[config.mk]
export PLATFORM = asap7
export DESIGN_NAME = uart_rx_param_flat
export DESIGN_NICKNAME = d
export VERILOG_FILES = /design/src/rtl/uart_rx_param_if.sv /design/src/rtl/uart_rx_param.sv /design/src/flat_wrapper.sv
export SDC_FILE = /design/constraint.sdc
export NUM_CORES = 1
export LEC_CHECK = 0
export ABC_AREA = 1
export BUFFER_PORTS_ARGS = -buffer_cell BUFx2_ASAP7_75t_R
export CORE_ASPECT_RATIO = 2
export CORE_UTILIZATION = 35
export CORNER = TC
export DETAILED_ROUTE_END_ITERATION = 6
export PLACE_DENSITY = 0.54
export REMOVE_ABC_BUFFERS = 1
export SYNTH_ARGS = -nofsm -noshare
export SYNTH_HDL_FRONTEND = slang
export SYNTH_SLANG_ARGS = --single-unit
[constraint.sdc]
# times in ps, capacitances in fF
create_clock -name clk -period 360 [get_ports clk]
set_input_delay 54 -clock clk [delete_from_list [all_inputs] [get_ports clk]]
set_output_delay 54 -clock clk [all_outputs]
set_load 0.5 [all_outputs]
[src/rtl/uart_rx_param_if.sv]
// Receive-side frame handshake bundle for uart_rx_param.
// The master drives the received frame and its flags; the slave accepts it with rx_ready.
// Defining UART_RX_PARITY_EN adds the parity_err flag to the bundle.
interface uart_rx_param_if #(
   parameter int DATA_W = 8
) ();
   logic [DATA_W-1:0] rx_data;
   logic              rx_valid;
   logic              rx_ready;
   logic              frame_err;
   logic              overrun_err;
`ifdef UART_RX_PARITY_EN
   logic              parity_err;

   modport master (
      output rx_data, rx_valid, frame_err, overrun_err, parity_err,
      input  rx_ready
   );

   modport slave (
      input  rx_data, rx_valid, frame_err, overrun_err, parity_err,
      output rx_ready
   );
`else
   modport master (
      output rx_data, rx_valid, frame_err, overrun_err,
      input  rx_ready
   );

   modport slave (
      input  rx_data, rx_valid, frame_err, overrun_err,
      output rx_ready
   );
`endif
endinterface

[src/rtl/uart_rx_param.sv]
// Parametrised oversampling UART receiver.
// Runtime data length (5..DATA_W, clamped) and one or two stop bits.
// Frames are delivered over uart_rx_param_if with framing and overrun flags.
// Optional parity checking is compiled in with the macro UART_RX_PARITY_EN.
// Assumes DATA_W >= 5 and OVS even and >= 8.
module uart_rx_param #(
   parameter int DATA_W      = 8,
   parameter int OVS         = 16,
   parameter int SYNC_STAGES = 2
) (
   input  logic                 clk,
   input  logic                 rst_n,
   input  logic                 tick,
   input  logic                 rx_en,
   input  logic                 rx,
   input  logic [3:0]           n_bits,
   input  logic                 stop_bits,
`ifdef UART_RX_PARITY_EN
   input  logic [1:0]           parity_mode,
`endif
   output logic                 busy,
   uart_rx_param_if.master      bus
);

   localparam int TW = $clog2(OVS);
   localparam int BW = $clog2(DATA_W + 1);
   localparam logic [TW-1:0] T_MID = TW'(OVS / 2 - 1);
   localparam logic [TW-1:0] T_END = TW'(OVS - 1);

   typedef enum logic [2:0] {
      S_IDLE,
      S_START,
      S_DATA,
`ifdef UART_RX_PARITY_EN
      S_PAR,
`endif
      S_STOP
   } state_t;

   // Clamp the requested data length into the supported 5..DATA_W range.
   function automatic logic [BW-1:0] clamp_nbits(input logic [3:0] nb);
      logic [BW-1:0] res;
      if (nb < 4'd5)
         res = BW'(5);
      else if (int'(nb) > DATA_W)
         res = BW'(DATA_W);
      else
         res = BW'(nb);
      return res;
   endfunction

   state_t              state, state_nx;
   logic [SYNC_STAGES-1:0] sync;
   logic                rx_s;
   logic [TW-1:0]       tcnt;
   logic [BW-1:0]       bcnt;
   logic [BW-1:0]       nbits_l;
   logic                stop2_l;
   logic                stop_idx;
   logic [DATA_W-1:0]   shreg;
   logic                ferr_acc;
   logic                done_p1;

   logic                tcnt_clr;
   logic                tcnt_inc;
   logic                start_ok;
   logic                data_smp;
   logic                stop_smp;
   logic                stop_last;
   logic                at_mid;
   logic                at_end;
   logic                last_data;

`ifdef UART_RX_PARITY_EN
   logic [1:0]          par_l;
   logic                perr_acc;
   logic                par_smp;
   logic                par_on;

   assign par_on = (par_l == 2'b01) || (par_l == 2'b10);
`endif

   assign rx_s      = sync[SYNC_STAGES-1];
   assign at_mid    = (tcnt == T_MID);
   assign at_end    = (tcnt == T_END);
   assign last_data = (bcnt == nbits_l - BW'(1));
   assign busy      = (state != S_IDLE);

   // Bring the asynchronous line into the clk domain; idle level is high.
   always_ff @(posedge clk or negedge rst_n) begin
      if (!rst_n)
         sync <= '1;
      else
         sync <= {sync[SYNC_STAGES-2:0], rx};
   end

   // FSM state register.
   always_ff @(posedge clk or negedge rst_n) begin
      if (!rst_n)
         state <= S_IDLE;
      else
         state <= state_nx;
   end

   // Next-state and per-tick control strobes; nothing advances without tick.
   always_comb begin
      state_nx  = state;
      tcnt_clr  = 1'b0;
      tcnt_inc  = 1'b0;
      start_ok  = 1'b0;
      data_smp  = 1'b0;
      stop_smp  = 1'b0;
      stop_last = 1'b0;
`ifdef UART_RX_PARITY_EN
      par_smp   = 1'b0;
`endif
      case (state)
         S_IDLE: begin
            if (tick && rx_en && !rx_s) begin
               state_nx = S_START;
               tcnt_clr = 1'b1;
            end
         end
         S_START: begin
            if (tick) begin
               if (at_mid) begin
                  tcnt_clr = 1'b1;
                  if (rx_s) begin
                     state_nx = S_IDLE;
                  end else begin
                     state_nx = S_DATA;
                     start_ok = 1'b1;
                  end
               end else begin
                  tcnt_inc = 1'b1;
               end
            end
         end
         S_DATA: begin
            if (tick) begin
               if (at_end) begin
                  tcnt_clr = 1'b1;
                  data_smp = 1'b1;
                  if (last_data) begin
`ifdef UART_RX_PARITY_EN
                     state_nx = par_on ? S_PAR : S_STOP;
`else
                     state_nx = S_STOP;
`endif
                  end
               end else begin
                  tcnt_inc = 1'b1;
               end
            end
         end
`ifdef UART_RX_PARITY_EN
         S_PAR: begin
            if (tick) begin
               if (at_end) begin
                  tcnt_clr = 1'b1;
                  par_smp  = 1'b1;
                  state_nx = S_STOP;
               end else begin
                  tcnt_inc = 1'b1;
               end
            end
         end
`endif
         S_STOP: begin
            if (tick) begin
               if (at_end) begin
                  tcnt_clr = 1'b1;
                  stop_smp = 1'b1;
                  // Leave at the last mid-stop sample so the next start edge is seen early.
                  if (!stop2_l || stop_idx) begin
                     stop_last = 1'b1;
                     state_nx  = S_IDLE;
                  end
               end else begin
                  tcnt_inc = 1'b1;
               end
            end
         end
         default: state_nx = S_IDLE;
      endcase
   end

   // Oversample tick counter, data bit counter and stop bit index.
   always_ff @(posedge clk or negedge rst_n) begin
      if (!rst_n) begin
         tcnt     <= '0;
         bcnt     <= '0;
         stop_idx <= 1'b0;
      end else begin
         if (tcnt_clr)
            tcnt <= '0;
         else if (tcnt_inc)
            tcnt <= tcnt + TW'(1);
         if (start_ok)
            bcnt <= '0;
         else if (data_smp)
            bcnt <= bcnt + BW'(1);
         if (start_ok)
            stop_idx <= 1'b0;
         else if (stop_smp)
            stop_idx <= 1'b1;
      end
   end

   // Per-frame settings latched at start validation, shift register and error accumulators.
   always_ff @(posedge clk or negedge rst_n) begin
      if (!rst_n) begin
         nbits_l  <= BW'(5);
         stop2_l  <= 1'b0;
         shreg    <= '0;
         ferr_acc <= 1'b0;
         done_p1  <= 1'b0;
`ifdef UART_RX_PARITY_EN
         par_l    <= 2'b00;
         perr_acc <= 1'b0;
`endif
      end else begin
         done_p1 <= stop_last;
         if (start_ok) begin
            nbits_l  <= clamp_nbits(n_bits);
            stop2_l  <= stop_bits;
            shreg    <= '0;
            ferr_acc <= 1'b0;
`ifdef UART_RX_PARITY_EN
            par_l    <= parity_mode;
            perr_acc <= 1'b0;
`endif
         end
         // Bits land at their final position, so unused upper bits stay zero.
         if (data_smp)
            shreg <= shreg | (DATA_W'(rx_s) << bcnt);
         if (stop_smp && !rx_s)
            ferr_acc <= 1'b1;
`ifdef UART_RX_PARITY_EN
         // Even mode wants even total ones; odd mode inverts the sense.
         if (par_smp)
            perr_acc <= (^shreg) ^ rx_s ^ (par_l == 2'b10);
`endif
      end
   end

   // ---- output stage: frame presented one cycle after the final stop sample ----
   // Output handshake: load on completion, overwrite with overrun pulse, clear on accept.
   always_ff @(posedge clk or negedge rst_n) begin
      if (!rst_n) begin
         bus.rx_data     <= '0;
         bus.rx_valid    <= 1'b0;
         bus.frame_err   <= 1'b0;
         bus.overrun_err <= 1'b0;
`ifdef UART_RX_PARITY_EN
         bus.parity_err  <= 1'b0;
`endif
      end else begin
         bus.overrun_err <= 1'b0;
         if (done_p1) begin
            bus.rx_data     <= shreg;
            bus.frame_err   <= ferr_acc;
            bus.rx_valid    <= 1'b1;
            bus.overrun_err <= bus.rx_valid && !bus.rx_ready;
`ifdef UART_RX_PARITY_EN
            bus.parity_err  <= perr_acc;
`endif
         end else if (bus.rx_valid && bus.rx_ready) begin
            bus.rx_valid <= 1'b0;
         end
      end
   end

endmodule

[src/flat_wrapper.sv]
// flat-port wrapper written by rule: the top's interface ports become plain ports
module uart_rx_param_flat 
#(
   parameter int DATA_W      = 8,
   parameter int OVS         = 16,
   parameter int SYNC_STAGES = 2
)
  (clk, rst_n, tick, rx_en, rx, n_bits, stop_bits, busy, bus_rx_data, bus_rx_valid, bus_frame_err, bus_overrun_err, bus_rx_ready);
  uart_rx_param_if #(.DATA_W(DATA_W)) bus_i ();
  input  logic clk;
  input  logic rst_n;
  input  logic tick;
  input  logic rx_en;
  input  logic rx;
  input  logic [3:0] n_bits;
  input  logic stop_bits;
  output logic busy;
  output wire logic [$bits(bus_i.rx_data)-1:0] bus_rx_data;
  output wire logic [$bits(bus_i.rx_valid)-1:0] bus_rx_valid;
  output wire logic [$bits(bus_i.frame_err)-1:0] bus_frame_err;
  output wire logic [$bits(bus_i.overrun_err)-1:0] bus_overrun_err;
  input wire logic [$bits(bus_i.rx_ready)-1:0] bus_rx_ready;
  assign bus_rx_data = bus_i.rx_data;
  assign bus_rx_valid = bus_i.rx_valid;
  assign bus_frame_err = bus_i.frame_err;
  assign bus_overrun_err = bus_i.overrun_err;
  assign bus_i.rx_ready = bus_rx_ready;
  uart_rx_param #(.DATA_W(DATA_W), .OVS(OVS), .SYNC_STAGES(SYNC_STAGES)) u_core (.clk(clk), .rst_n(rst_n), .tick(tick), .rx_en(rx_en), .rx(rx), .n_bits(n_bits), .stop_bits(stop_bits), .busy(busy), .bus(bus_i));
endmodule
==> results.txt, run 1 <==
The count of buffers added by post-CTS timing repair for setup came out at 0. The critical path's largest stage delay came out at roughly 80 ps. The maximum clock path buffer count is 2.

After detailed routing, the number of remaining DRC violations is 0. The flow ran to the end, and the final reports show no timing, DRC or antenna violations. The portion of total power attributed to combinational logic came out at 40.5%. The path category of the worst min-delay check is in2reg. In the layout the commonest cells are INVx1, DFFASRHQNx1, TIEHIx1. The initial detailed-routing violation count is 17. The setup clock skew after layout came out at 4.02 ps. The detailed-route via count came out at roughly 1.9k.

After technology mapping, the gate count stands at 226. The average wire per cell in the routed design is 1.34 um. Setup violations remaining at the end of the flow were counted as 0. The share of the clock period used by the worst path after layout came out at approximately 79%. The number of global-route vias before repair is roughly 1.9k. The yosys synthesis warning count is 1. In this run, placement finished with an instance count of 374. The flop and latch count out of synthesis came out at 39. The signed area change from the synthesized netlist to the final layout is 19.6%. The largest fanout on the critical path is 11. The worst reg-to-reg setup slack is 77 ps.

The final critical path time including I/O delays and setup came out at between 200 and 300 ps. The total overflow reported by the global router came out at 0. The worst hold path begins at rx. The number of primary I/O pins is 23. The count of maximum capacitance violations is 0. Counting cells, the worst reg-to-reg path comes to 7. The total chip power is 444 uW. The final-layout setup total negative slack came out at 0 ps. The max-slew violation count is 0. The floorplan step defined a die boundary enclosing around 130 sq um. The die height is between 15 and 20 um. The internal power contribution is 260 uW. STA classifies the critical path startpoint as a register. The clock-pin slew on the worst setup and hold paths is 23 ps.

The filler-free cell count of the finished design is about 380. The depth of the CTS H-tree came out at 2. The count of port buffers added during placement is 22.

TritonCTS built the clock tree. The final antenna diode count is 0. The die width came out at 8.72 um. The startpoint identified for the worst register-to-register timing path is u_core.state[1]$_DFFE_PN0P_.

The number of buffers and inverters on the critical path is 2. The maximum frequency from static timing analysis came out at around 3.5 GHz. After floorplanning, the core was sized to cover 87.9 sq um. The post-synthesis instance area is 31.6 sq um. The sequential cell area fraction in the yosys report came out at a little under half. Setup repair after global routing left no endpoint under its margin. The pin count of the biggest net entering global routing is 40. Walking the worst path, the cells encountered are INVx1, NOR2x1, NAND2x1, NOR2x2, AND2x4, INVx2, AND3x1.

The critical path start-end classification is reg2reg. The relative contribution of the clock network to total power is around a fifth. In this run the tightest slew margin relative to its limit is between 40% and 50%. STA puts the critical path data required time at 399 ps. The switching fraction of total power came out at between 40 and 50%.

For this run, the post-layout net count is 295. The number of placement rows came out at 49. The worst register-to-register path ends at u_core.bcnt[1]$_DFFE_PN0P_. The quantity of gates resized following cts is 0. In the final routing, the length of wire on M2 measures 177 um. The unique cell type count in the Yosys netlist came out at 28. The wire length on M3 is 295 um. The multi-input combinational cell area is 13.8 sq um. The fraction of layout instances using a drive strength above 1 is 21.1%. The analysis attributes to cell leakage a power of 24.0 nW.

The power per cell area came out at 11700 nW/um^2. The post-detailed-route via-to-cell ratio came out at 4.98. The number of inserted filler cells in the final layout is 481. Leaving out fill and tap cells, the most frequent cell in the layout is INVx1. After synthesis, the mean cell area works out to around 0.14 sq um.

The number of antenna-violating nets in the routed design is 0. The length of the first detailed-routing pass in iterations is 2. The slew at the pin closest to its max-slew limit is approximately 180 ps. Broken down by cell family, the worst path's largest delay share belongs to simple AND/OR/NAND/NOR gates. The overall track demand over capacity in global routing is 5.11%.

The worst setup path is captured at a register. The cell sitting at the root of the clock tree is a BUFx4. After detailed routing, the total wire length is 512 um.

STA puts the critical path data arrival time at around 320 ps. The final HPWL from detailed placement is 404 um. The worst hold path passes through 2 cells. The sequential cell fraction of total power is 39.2%. The final RePlAce weighted congestion is around 0.50. The number of clock buffers inserted by TritonCTS is 5. The count of final hold-check violations came to 0. The clock drives 39 sinks.

In the final layout, flip-flops and latches occupy 14.8 sq um. The switching power summed over all nets came out at 184 uW. The latest clock arrival within the worst-skew pair is 57 ps. For hold timing, the worst endpoint is u_core.sync[0]$_DFF_PN1_. The wire length of the first global-routing pass came out at 865 um. The initial core utilization came out at between 30% and 40%. IR analysis of the VDD net gives a maximum drop of 2.12 mV. Among all stages on the critical path, the largest delay is contributed by DFFASRHQNx1. The amount of wire on M4 after detailed routing came out at about 23 um. The number of hold buffers added after CTS was 1.
registers in the layout, summed over array words and instances (netlist names):
register / count
u_core.bus.rx_data: 8
u_core.shreg: 8
u_core.bcnt: 4
u_core.nbits_l: 4
u_core.tcnt: 4
u_core.state: 2
u_core.sync: 2
u_core.bus.frame_err: 1
u_core.bus.overrun_err: 1
u_core.bus.rx_valid: 1
u_core.done_p1: 1
u_core.ferr_acc: 1
u_core.stop2_l: 1
u_core.stop_idx: 1
metrics by stage:
stage	hold WS (ps)	utilization [%]	cell area, sq um	setup WS [ps]
after detailed placement	47.8	41.9	36.8	78.8
after CTS	10.9	43.1	37.8	77.6
after floorplan	27.3	-	32.3	105
after global placement	48.6	41.9	36.8	81.8
after global routing	10.3	43.1	37.8	63.6
final	12.5	43.1	37.8	77.2
synth_stat cells:
library cell  number  area [sq um]
NOR3x1             2         0.321
NOR2x2             2         0.292
OAI22x1            4         0.583
OA21x2             7         0.714
OR3x2              1         0.102
AO22x1             5         0.656
BUFx12f            1         0.262
INVx2              4         0.233
AO21x1            13          1.14
INVx1             41          1.79
NOR2x1            25          2.19
OR4x1              1         0.102
AND4x1             1         0.102
AO21x2             1         0.102
XOR2x2             5         0.802
BUFx2              7         0.510
OAI21x1            9          1.05
AND3x2             1         0.102
OR3x1              3         0.262
TIEHIx1            1        0.0437
BUFx3              2         0.175
NAND3x1            8          1.28
AOI21x1            5         0.583
AND2x4             2         0.292
AND2x2             6         0.525
NAND2x1           19          1.66
AND3x1            11         0.962
DFFASRHQNx1       39          14.8
logic make-up (layout without fill, tap and decap cells):
group | count (synthesis) | after routing | share of synthesized area [%]
AO/OA/AOI/OAI | 44 | 44 | 15.3
XOR/XNOR | 5 | 5 | 2.54
buffers and inverters | 55 | 76 | 9.41
AND/OR/NAND/NOR | 82 | 82 | 25.9
flip-flops | 39 | 39 | 46.7
other | 1 | 39 | 0.138
area by class of cell:
| type | count | area share (%) |
|---|---|---|
| flip-flops and latches | 39 | 39.1 |
| inverters | 45 | 5.36 |
| well taps | 98 | 7.55 |
| clock buffers | 7 | 2.35 |
| multi-input cells | 131 | 36.5 |
| repair buffers | 23 | 4.43 |
| clock inverters | 1 | 0.193 |
| tie cells | 39 | 4.51 |
power by group through the flow:
stage	combinational (mW)	sequential (mW)	clock [mW]
after CTS	0.181	0.175	0.0927
after floorplan	0.160	0.172	0
after global placement	0.180	0.177	0
after global routing	0.190	0.177	0.0963
final	0.179	0.174	0.0901
after detailed placement	0.180	0.178	0
worst reg2reg max path: stages (launching register included):
cell and delay [ps]:
DFFASRHQNx1 80, INVx1 29, NOR2x1 25, NAND2x1 25
NOR2x2 16, AND2x4 31, INVx2 28, AND3x1 31
worst max path at each step:
stage | slack, ps | end | start | cells past startpoint
2_1_floorplan | 105 | u_core.bcnt[1]$_DFFE_PN0P_ | u_core.state[1]$_DFFE_PN0P_ | 7
3_3_place_gp | 82 | u_core.bcnt[0]$_DFFE_PN0P_ | u_core.state[1]$_DFFE_PN0P_ | 7
3_5_place_dp | 79 | u_core.bcnt[1]$_DFFE_PN0P_ | u_core.state[1]$_DFFE_PN0P_ | 7
4_1_cts | 78 | u_core.shreg[0]$_DFFE_PN0P_ | u_core.state[1]$_DFFE_PN0P_ | 7
5_1_grt | 64 | u_core.shreg[0]$_DFFE_PN0P_ | u_core.state[1]$_DFFE_PN0P_ | 7
6_report | 77 | u_core.bcnt[1]$_DFFE_PN0P_ | u_core.state[1]$_DFFE_PN0P_ | 7
per-layer routing:
metal  global-route usage, %  share of wire (%)  up-vias
M1                         -                  -      781
M4                      1.52                4.5       13
M3                      11.9                 58       42
M5                      2.25                3.1        0
M6                         0                  0        0
M7                         0                  0        -
M2                      8.93                 35     1071
(Power assumes the default switching activity.)
==> run 2, diff against run 1 <==
- clock period: 360 -> 295 ps (I/O delays scaled with it)
==> run 2 against run 1 <==
Against the previous run:
- clock skew fell by 0.33 ps
- clock-buffer cell count fell by 1
- routed wire length rose by 5.3%
- non-clock buffer count rose by 6
- clock power rose by 15%
- cell count rose by 1.6%
- critical path type unchanged
==> results.txt, run 2 (synthesis results as in run 1) <==
The die height is 15.4 um (unchanged). The wire length of the first global-routing pass came out at 898 um (was 865 um). The total chip power is 544 uW (was 444 uW). The nature of the critical path endpoint is a register (unchanged). The die area came to 135 sq um (unchanged). The average wire per cell in the routed design is 1.39 um (was 1.34 um). The quantity of gates resized following cts came out at 0 (unchanged). The pin count of the biggest net entering global routing came out at 25 (was 40). The path category of the worst min-delay check is in2reg (unchanged). The total overflow reported by the global router is 0 (unchanged).

The count of buffers added by post-CTS timing repair for setup is 0 (unchanged). The relative contribution of the clock network to total power came out at 19.2% (was 20.3%). Setup repair after global routing missed its margin: false (unchanged). The count of port buffers added during placement came out at 22 (unchanged). The placeable core area came to 87.9 sq um (unchanged). The max-slew violation count came to 0 (unchanged). The total wire length after detailed routing came out at 539 um (was 512 um). The hold path endpoint is u_core.nbits_l[0]$_DFFE_PN1P_ (was u_core.sync[0]$_DFF_PN1_). The final RePlAce weighted congestion is 0.494 (was 0.499). The fraction of layout instances using a drive strength above 1 is 22.7% (was 21.1%).

The worst reg-to-reg setup slack is 18 ps (was 77 ps). The maximum frequency from static timing analysis came to 3.61 GHz (was 3.54 GHz). The detailed-route via count is 1966 (was 1907). The count of maximum capacitance violations was 0 (unchanged).

The count of final hold-check violations is 0 (unchanged). The number of stages on the worst hold path came out at 3 (was 2). The die width is 8.72 um (unchanged). The power per cell area is 14200 nW/um^2 (was 11700 nW/um^2). The final HPWL from detailed placement came out at 438 um (was 404 um). The maximum resistive drop on vdd came out at 3.48 mV (was 2.12 mV). The final-layout setup total negative slack is 0 ps (unchanged). The switching power summed over all nets came out at 232 uW (was 184 uW).

The critical path's slowest cell is DFFASRHQNx1 (unchanged). The sequential cell fraction of total power came to 38.0% (was 39.2%). The most common cell after layout, fill and taps aside is INVx1 (unchanged). The reg-to-reg critical path startpoint was u_core.tcnt[0]$_DFFE_PN0P_ (was u_core.state[1]$_DFFE_PN0P_).

The DRC violations left came out at 0 (unchanged). The instance area at placement came to 37.1 sq um (was 36.8 sq um). The initial detailed-routing violation count came out at 21 (was 17). The total number of clock tree sinks came out at 39 (unchanged).

The number of antenna-violating nets in the routed design is 0 (unchanged). The static leakage came out at 24.7 nW (was 24.0 nW). The setup clock skew after layout is 3.69 ps (was 4.02 ps). The clock tree from TritonCTS was done (unchanged).

The final antenna diode count is 0 (unchanged). The number of nets in the layout is 301 (was 295). The kind of start point of the critical path is a register (unchanged). The share of the clock period used by the worst path after layout is 93.8% (was 78.6%). The length of the first detailed-routing pass in iterations came to 2 (unchanged). The path depth of the worst reg2reg path came out at 7 (unchanged). The final design area excluding fillers came out at 38.3 sq um (was 37.8 sq um). The top cell family by delay on the critical path is simple AND/OR/NAND/NOR gates (unchanged). The count of buffering cells on the critical path with inverters included came out at 2 (unchanged). The internal power contribution is 312 uW (was 260 uW).

The post-detailed-route via-to-cell ratio is 5.05 (was 4.98). Top library cells by usage in the layout, fill and taps aside: INVx1, DFFASRHQNx1, TIEHIx1 (unchanged). The number of setup violations in the final report was 0 (unchanged). The largest fanout on the critical path is 11 (unchanged). The final critical path time including I/O delays and setup came out at 277 ps (was 283 ps). The clock-pin slew on the worst setup and hold paths came out at 25 ps (was 23 ps). The number of buffers inserted for hold repair after clock tree synthesis came to 1 (unchanged).

The destination of the worst register-to-register timing path was u_core.shreg[4]$_DFFE_PN0P_ (was u_core.bcnt[1]$_DFFE_PN0P_). The critical path's largest stage delay is 83 ps (was 80 ps). The arrival time of the worst setup path came out at 330 ps (was 322 ps).

The number of clock buffers inserted by TritonCTS is 5 (unchanged). The worst slew slack as a fraction of its limit is 62.9% (was 43.9%). The number of placement rows came out at 49 (unchanged). Worst-path cell chain: NOR2x2, INVx2, OR3x2, NOR2x2, AND2x4, INVx2, AO22x1 (was INVx1, NOR2x1, NAND2x1, NOR2x2, AND2x4, INVx2, AND3x1).

The root buffer cell is BUFx4 (unchanged). Largest registers ranked by flip-flop count: u_core.bus.rx_data x8, u_core.shreg x8 (unchanged). The number of global-route vias before repair came to 1947 (was 1877). The worst min-delay path startpoint is n_bits[0] (was rx). The number of inserted filler cells in the final layout came out at 481 (unchanged). The initial core utilization was 36.0% (unchanged). The switching fraction of total power came to 42.7% (was 41.4%).

The critical path start-end classification is reg2reg (unchanged). The portion of total power attributed to combinational logic is 42.8% (was 40.5%). The overall track demand over capacity in global routing came out at 5.33% (was 5.11%). The number of primary I/O pins came out at 23 (unchanged). The data required time at the worst endpoint is 348 ps (was 399 ps). The slew at the pin closest to its max-slew limit is 119 ps (was 179 ps). The maximum clock path buffer count is 2 (unchanged). The latest clock arrival within the worst-skew pair is 57 ps (about the same). The depth of the CTS H-tree is 2 (unchanged).

Status: completed (unchanged). The signed area change from the synthesized netlist to the final layout is 21.0% (was 19.6%).
-- run 2: cell types whose count changed in the layout (fill, tap and decap cells not counted), sizes merged --
cell and change:
INV +1, BUF +5
-- run 2: power by group through the flow --
stage | clock network, mW | registers (mW) | logic, mW
finish | 0.104 | 0.207 | 0.233
global route | 0.112 | 0.210 | 0.245
CTS | 0.107 | 0.208 | 0.234
detailed placement | 0 | 0.211 | 0.233
global placement | 0 | 0.211 | 0.232
floorplan | 0 | 0.209 | 0.196
-- run 2: per-layer routing --
layer | vias up | global-route usage [%] | wire length, um
M1 | 793 | - | -
M2 | 1101 | 8.69 | 165
M3 | 58 | 13.2 | 333
M4 | 14 | 1.68 | 26
M5 | 0 | 1.88 | 13
M6 | 0 | 0 | 0
M7 | - | 0 | 0
-- run 2: how the worst max path moves through the flow --
stage                                            from  depth (start not counted)  slack, ps                     endpoint
after detailed placement   u_core.tcnt[0]$_DFFE_PN0P_                          7         21   u_core.bcnt[3]$_DFFE_PN0P_
after floorplan           u_core.state[1]$_DFFE_PN0P_                          7         40   u_core.bcnt[1]$_DFFE_PN0P_
final                      u_core.tcnt[0]$_DFFE_PN0P_                          7         18  u_core.shreg[4]$_DFFE_PN0P_
after global routing       u_core.tcnt[0]$_DFFE_PN0P_                          7          8  u_core.shreg[4]$_DFFE_PN0P_
after global placement     u_core.tcnt[0]$_DFFE_PN0P_                          7         25   u_core.bcnt[3]$_DFFE_PN0P_
after CTS                  u_core.tcnt[0]$_DFFE_PN0P_                          7         21   u_core.bcnt[3]$_DFFE_PN0P_
-- run 2: cell type report --
cell class | count | area, sq um | area share (%)
multi-input cells | 131 | 13.8 | 36.1
flip-flops and latches | 39 | 14.8 | 38.6
clock inverters | 2 | 0.175 | 0.457
inverters | 45 | 2.03 | 5.30
tie cells | 39 | 1.71 | 4.46
repair buffers | 29 | 2.17 | 5.68
well taps | 98 | 2.86 | 7.47
clock buffers | 6 | 0.714 | 1.87
-- run 2: worst min-delay path: cells and delay by family --
kind / cells / cell delay [ps]
AO/OA/AOI/OAI: 1 / 9
buffers and inverters: 1 / 15
AND/OR/NAND/NOR: 1 / 11
-- run 2: stage by stage --
step | setup WS, ps | util (%) | hold slack, ps | std cells
2_1_floorplan | 40.4 | - | 17.6 | 254
3_3_place_gp | 24.9 | 42.3 | 47.8 | 378
3_5_place_dp | 21.1 | 42.3 | 47.8 | 378
4_1_cts | 20.6 | 43.4 | 0.211 | 387
5_1_grt | 7.78 | 43.5 | 3.81 | 389
6_report | 18.2 | 43.5 | 5.06 | 389
==> run 3, diff against run 2 <==
- CORE_UTILIZATION: 35 -> 50
- PLACE_DENSITY: 0.54 -> 0.71
==> run 3 against run 2 <==
Against the previous run:
- fmax is 2.1% higher
- via count shrank 3.6%
- clock-buffer cell count is 2 higher
- first-iteration DRC count up 110%
- largest cell class unchanged
- die area fell by 25%
- flip-flop and latch count unchanged
- clock power about the same
- highest routed layer unchanged
- critical endpoint unchanged
- worst hold slack worse by 1.6 ps
==> results.txt, run 3 (synthesis results as in run 1) <==
The maximum frequency from static timing analysis is 3.69 GHz (was 3.61 GHz). Top library cells by usage in the layout, fill and taps aside: INVx1, DFFASRHQNx1, TIEHIx1 (unchanged). The total number of clock tree sinks came out at 39 (unchanged). The overall track demand over capacity in global routing was 6.67% (was 5.33%). The portion of total power attributed to combinational logic came to 42.8% (about the same). The filler-free cell count of the finished design is 370 (was 389).

The die width was 7.62 um (was 8.72 um). The final-layout setup total negative slack is 0 ps (unchanged). The pin count of the biggest net entering global routing came out at 40 (was 25). The switching power summed over all nets came out at 224 uW (was 232 uW). The number of setup violations in the final report came to 0 (unchanged).

The number of placed instances, taps included came to 361 (was 378). The path depth of the worst reg2reg path came out at 7 (unchanged). The setup clock skew after layout came out at 3.24 ps (was 3.69 ps).

The worst reg-to-reg setup slack came out at 24 ps (was 18 ps). The critical path start-end classification was reg2reg (unchanged). The DRC violations left is 0 (unchanged). The number of clock buffers inserted by TritonCTS is 5 (unchanged). Largest registers ranked by flip-flop count: u_core.bus.rx_data x8, u_core.shreg x8 (unchanged). The worst setup timing slack at the placement stage came out at 24.8 ps (was 21.1 ps). The core occupancy in the finished layout came to 61.0% (was 43.5%).

The number of placement rows came out at 41 (was 49). The maximum resistive drop on vdd is 8.94 mV (was 3.48 mV). The average wire per cell in the routed design came to 1.36 um (was 1.39 um).

The share of the clock period used by the worst path after layout came out at 91.9% (was 93.8%). The detailed-route via count came to 1895 (was 1966). The final design area excluding fillers is 37.5 sq um (was 38.3 sq um). The switching fraction of total power is 41.5% (was 42.7%). The count of final hold-check violations is 0 (unchanged).

The max-slew violation count came to 0 (unchanged). The post-detailed-route via-to-cell ratio came out at 5.12 (was 5.05). The path category of the worst min-delay check is in2reg (unchanged).

The total overflow reported by the global router is 0 (unchanged). The clock-pin slew on the worst setup and hold paths came out at 22 ps (was 25 ps). The latest clock arrival within the worst-skew pair came out at 56 ps (was 57 ps).

The final antenna diode count is 0 (unchanged). The number of global-route vias before repair is 1956 (was 1947). The most common cell after layout, fill and taps aside is INVx1 (unchanged). The die height is 13.2 um (was 15.4 um). The power per cell area came to 14400 nW/um^2 (was 14200 nW/um^2).

The final-layout worst hold slack is 3.43 ps (was 5.06 ps). The die area came out at 101 sq um (was 135 sq um). The total chip power is 540 uW (was 544 uW). The sequential cell fraction of total power came out at 38.6% (was 38.0%). The length of the first detailed-routing pass in iterations is 3 (was 2). The final HPWL from detailed placement is 411 um (was 438 um). The static leakage is 24.3 nW (was 24.7 nW). Status: completed (unchanged).

The depth of the CTS H-tree came out at 2 (unchanged). The clock tree from TritonCTS was done (unchanged). The slew at the pin closest to its max-slew limit is 176 ps (was 119 ps). The final critical path time including I/O delays and setup is 271 ps (was 277 ps). The nature of the critical path endpoint is a register (unchanged). The number of stages on the worst hold path is 2 (was 3). The instance area at placement is 36.6 sq um (was 37.1 sq um). The maximum clock path buffer count is 2 (unchanged). The wire length of the first global-routing pass came to 863 um (was 898 um). The largest fanout on the critical path came to 11 (unchanged). The root buffer cell is BUFx4 (unchanged). The setup slack of the critical path after layout came out at 23.8 ps (was 18.2 ps). The number of primary I/O pins came out at 23 (unchanged). The relative contribution of the clock network to total power came out at 18.6% (was 19.2%).

The arrival time of the worst setup path came to 323 ps (was 330 ps). The signed area change from the synthesized netlist to the final layout came out at 18.7% (was 21.0%). The number of antenna-violating nets in the routed design is 0 (unchanged).

The worst slew slack as a fraction of its limit is 45.0% (was 62.9%). The kind of start point of the critical path is a register (unchanged). The final RePlAce weighted congestion is 0.525 (was 0.494). The internal power contribution came out at 316 uW (was 312 uW). The initial core utilization was 51.4% (was 36.0%).

The count of buffers added by post-CTS timing repair for setup is 0 (unchanged). The initial detailed-routing violation count is 44 (was 21). The data required time at the worst endpoint is 346 ps (was 348 ps). The total wire length after detailed routing is 502 um (was 539 um).

The placeable core area came out at 61.6 sq um (was 87.9 sq um). The number of nets in the layout came to 298 (was 301). The fraction of layout instances using a drive strength above 1 was 21.9% (was 22.7%). The count of maximum capacitance violations is 0 (unchanged). The count of port buffers added during placement is 22 (unchanged).

Setup repair after global routing missed its margin: false (unchanged).
==> run 3: changes by cell type in the layout (fill, tap and decap cells not counted), sizes merged <==
cell	previous run	this run
BUF	35	34
INV	47	45
==> run 3: layer usage <==
layer  vias up  routed length (um)  track usage, %
M7           -                   0               0
M1         787                   -               -
M3          55                 310            16.0
M4          16                  32            2.29
M6           0                   0               0
M5           0                  17            2.84
M2        1037                 143            10.9
==> run 3: critical path, stage by stage, from the launching register on <==
cell	delay [ps]
DFFASRHQNx1	83
NOR2x2	27
INVx2	13
OR3x2	41
NOR2x2	14
AND2x4	33
INVx2	22
AO22x1	31
==> run 3: repair_timing <==
action,CTS,global route
gates resized for setup,0,0
endpoints found under the hold margin,1,0
hold buffers,1,0
==> run 3: final cells by class <==
cell class	count	area, sq um
tie	39	1.71
inverter	45	2.03
tap	82	2.39
sequential	39	14.8
fill	359	24.0
clock buffer	8	0.860
timing repair buffer	26	1.94
multi-input combinational	131	13.8
==> run 3: power groups by stage <==
stage	registers (mW)	clock network, mW	logic, mW
6_report	0.208	0.101	0.231
4_1_cts	0.209	0.103	0.233
3_3_place_gp	0.212	0	0.230
5_1_grt	0.211	0.108	0.243
3_5_place_dp	0.212	0	0.232
2_1_floorplan	0.209	0	0.196
==> run 3: path summary, 6_finish.rpt <==
path / start / to
max: u_core.tcnt[0]$_DFFE_PN0P_ / u_core.shreg[4]$_DFFE_PN0P_
min: rx / u_core.sync[0]$_DFF_PN1_
max reg2reg: u_core.tcnt[0]$_DFFE_PN0P_ / u_core.shreg[4]$_DFFE_PN0P_
min reg2reg: u_core.sync[0]$_DFF_PN1_ / u_core.sync[1]$_DFF_PN1_
max in group asynchronous: rst_n / u_core.nbits_l[0]$_DFFE_PN1P_
min in group asynchronous: rst_n / u_core.bus.overrun_err$_DFF_PN0_
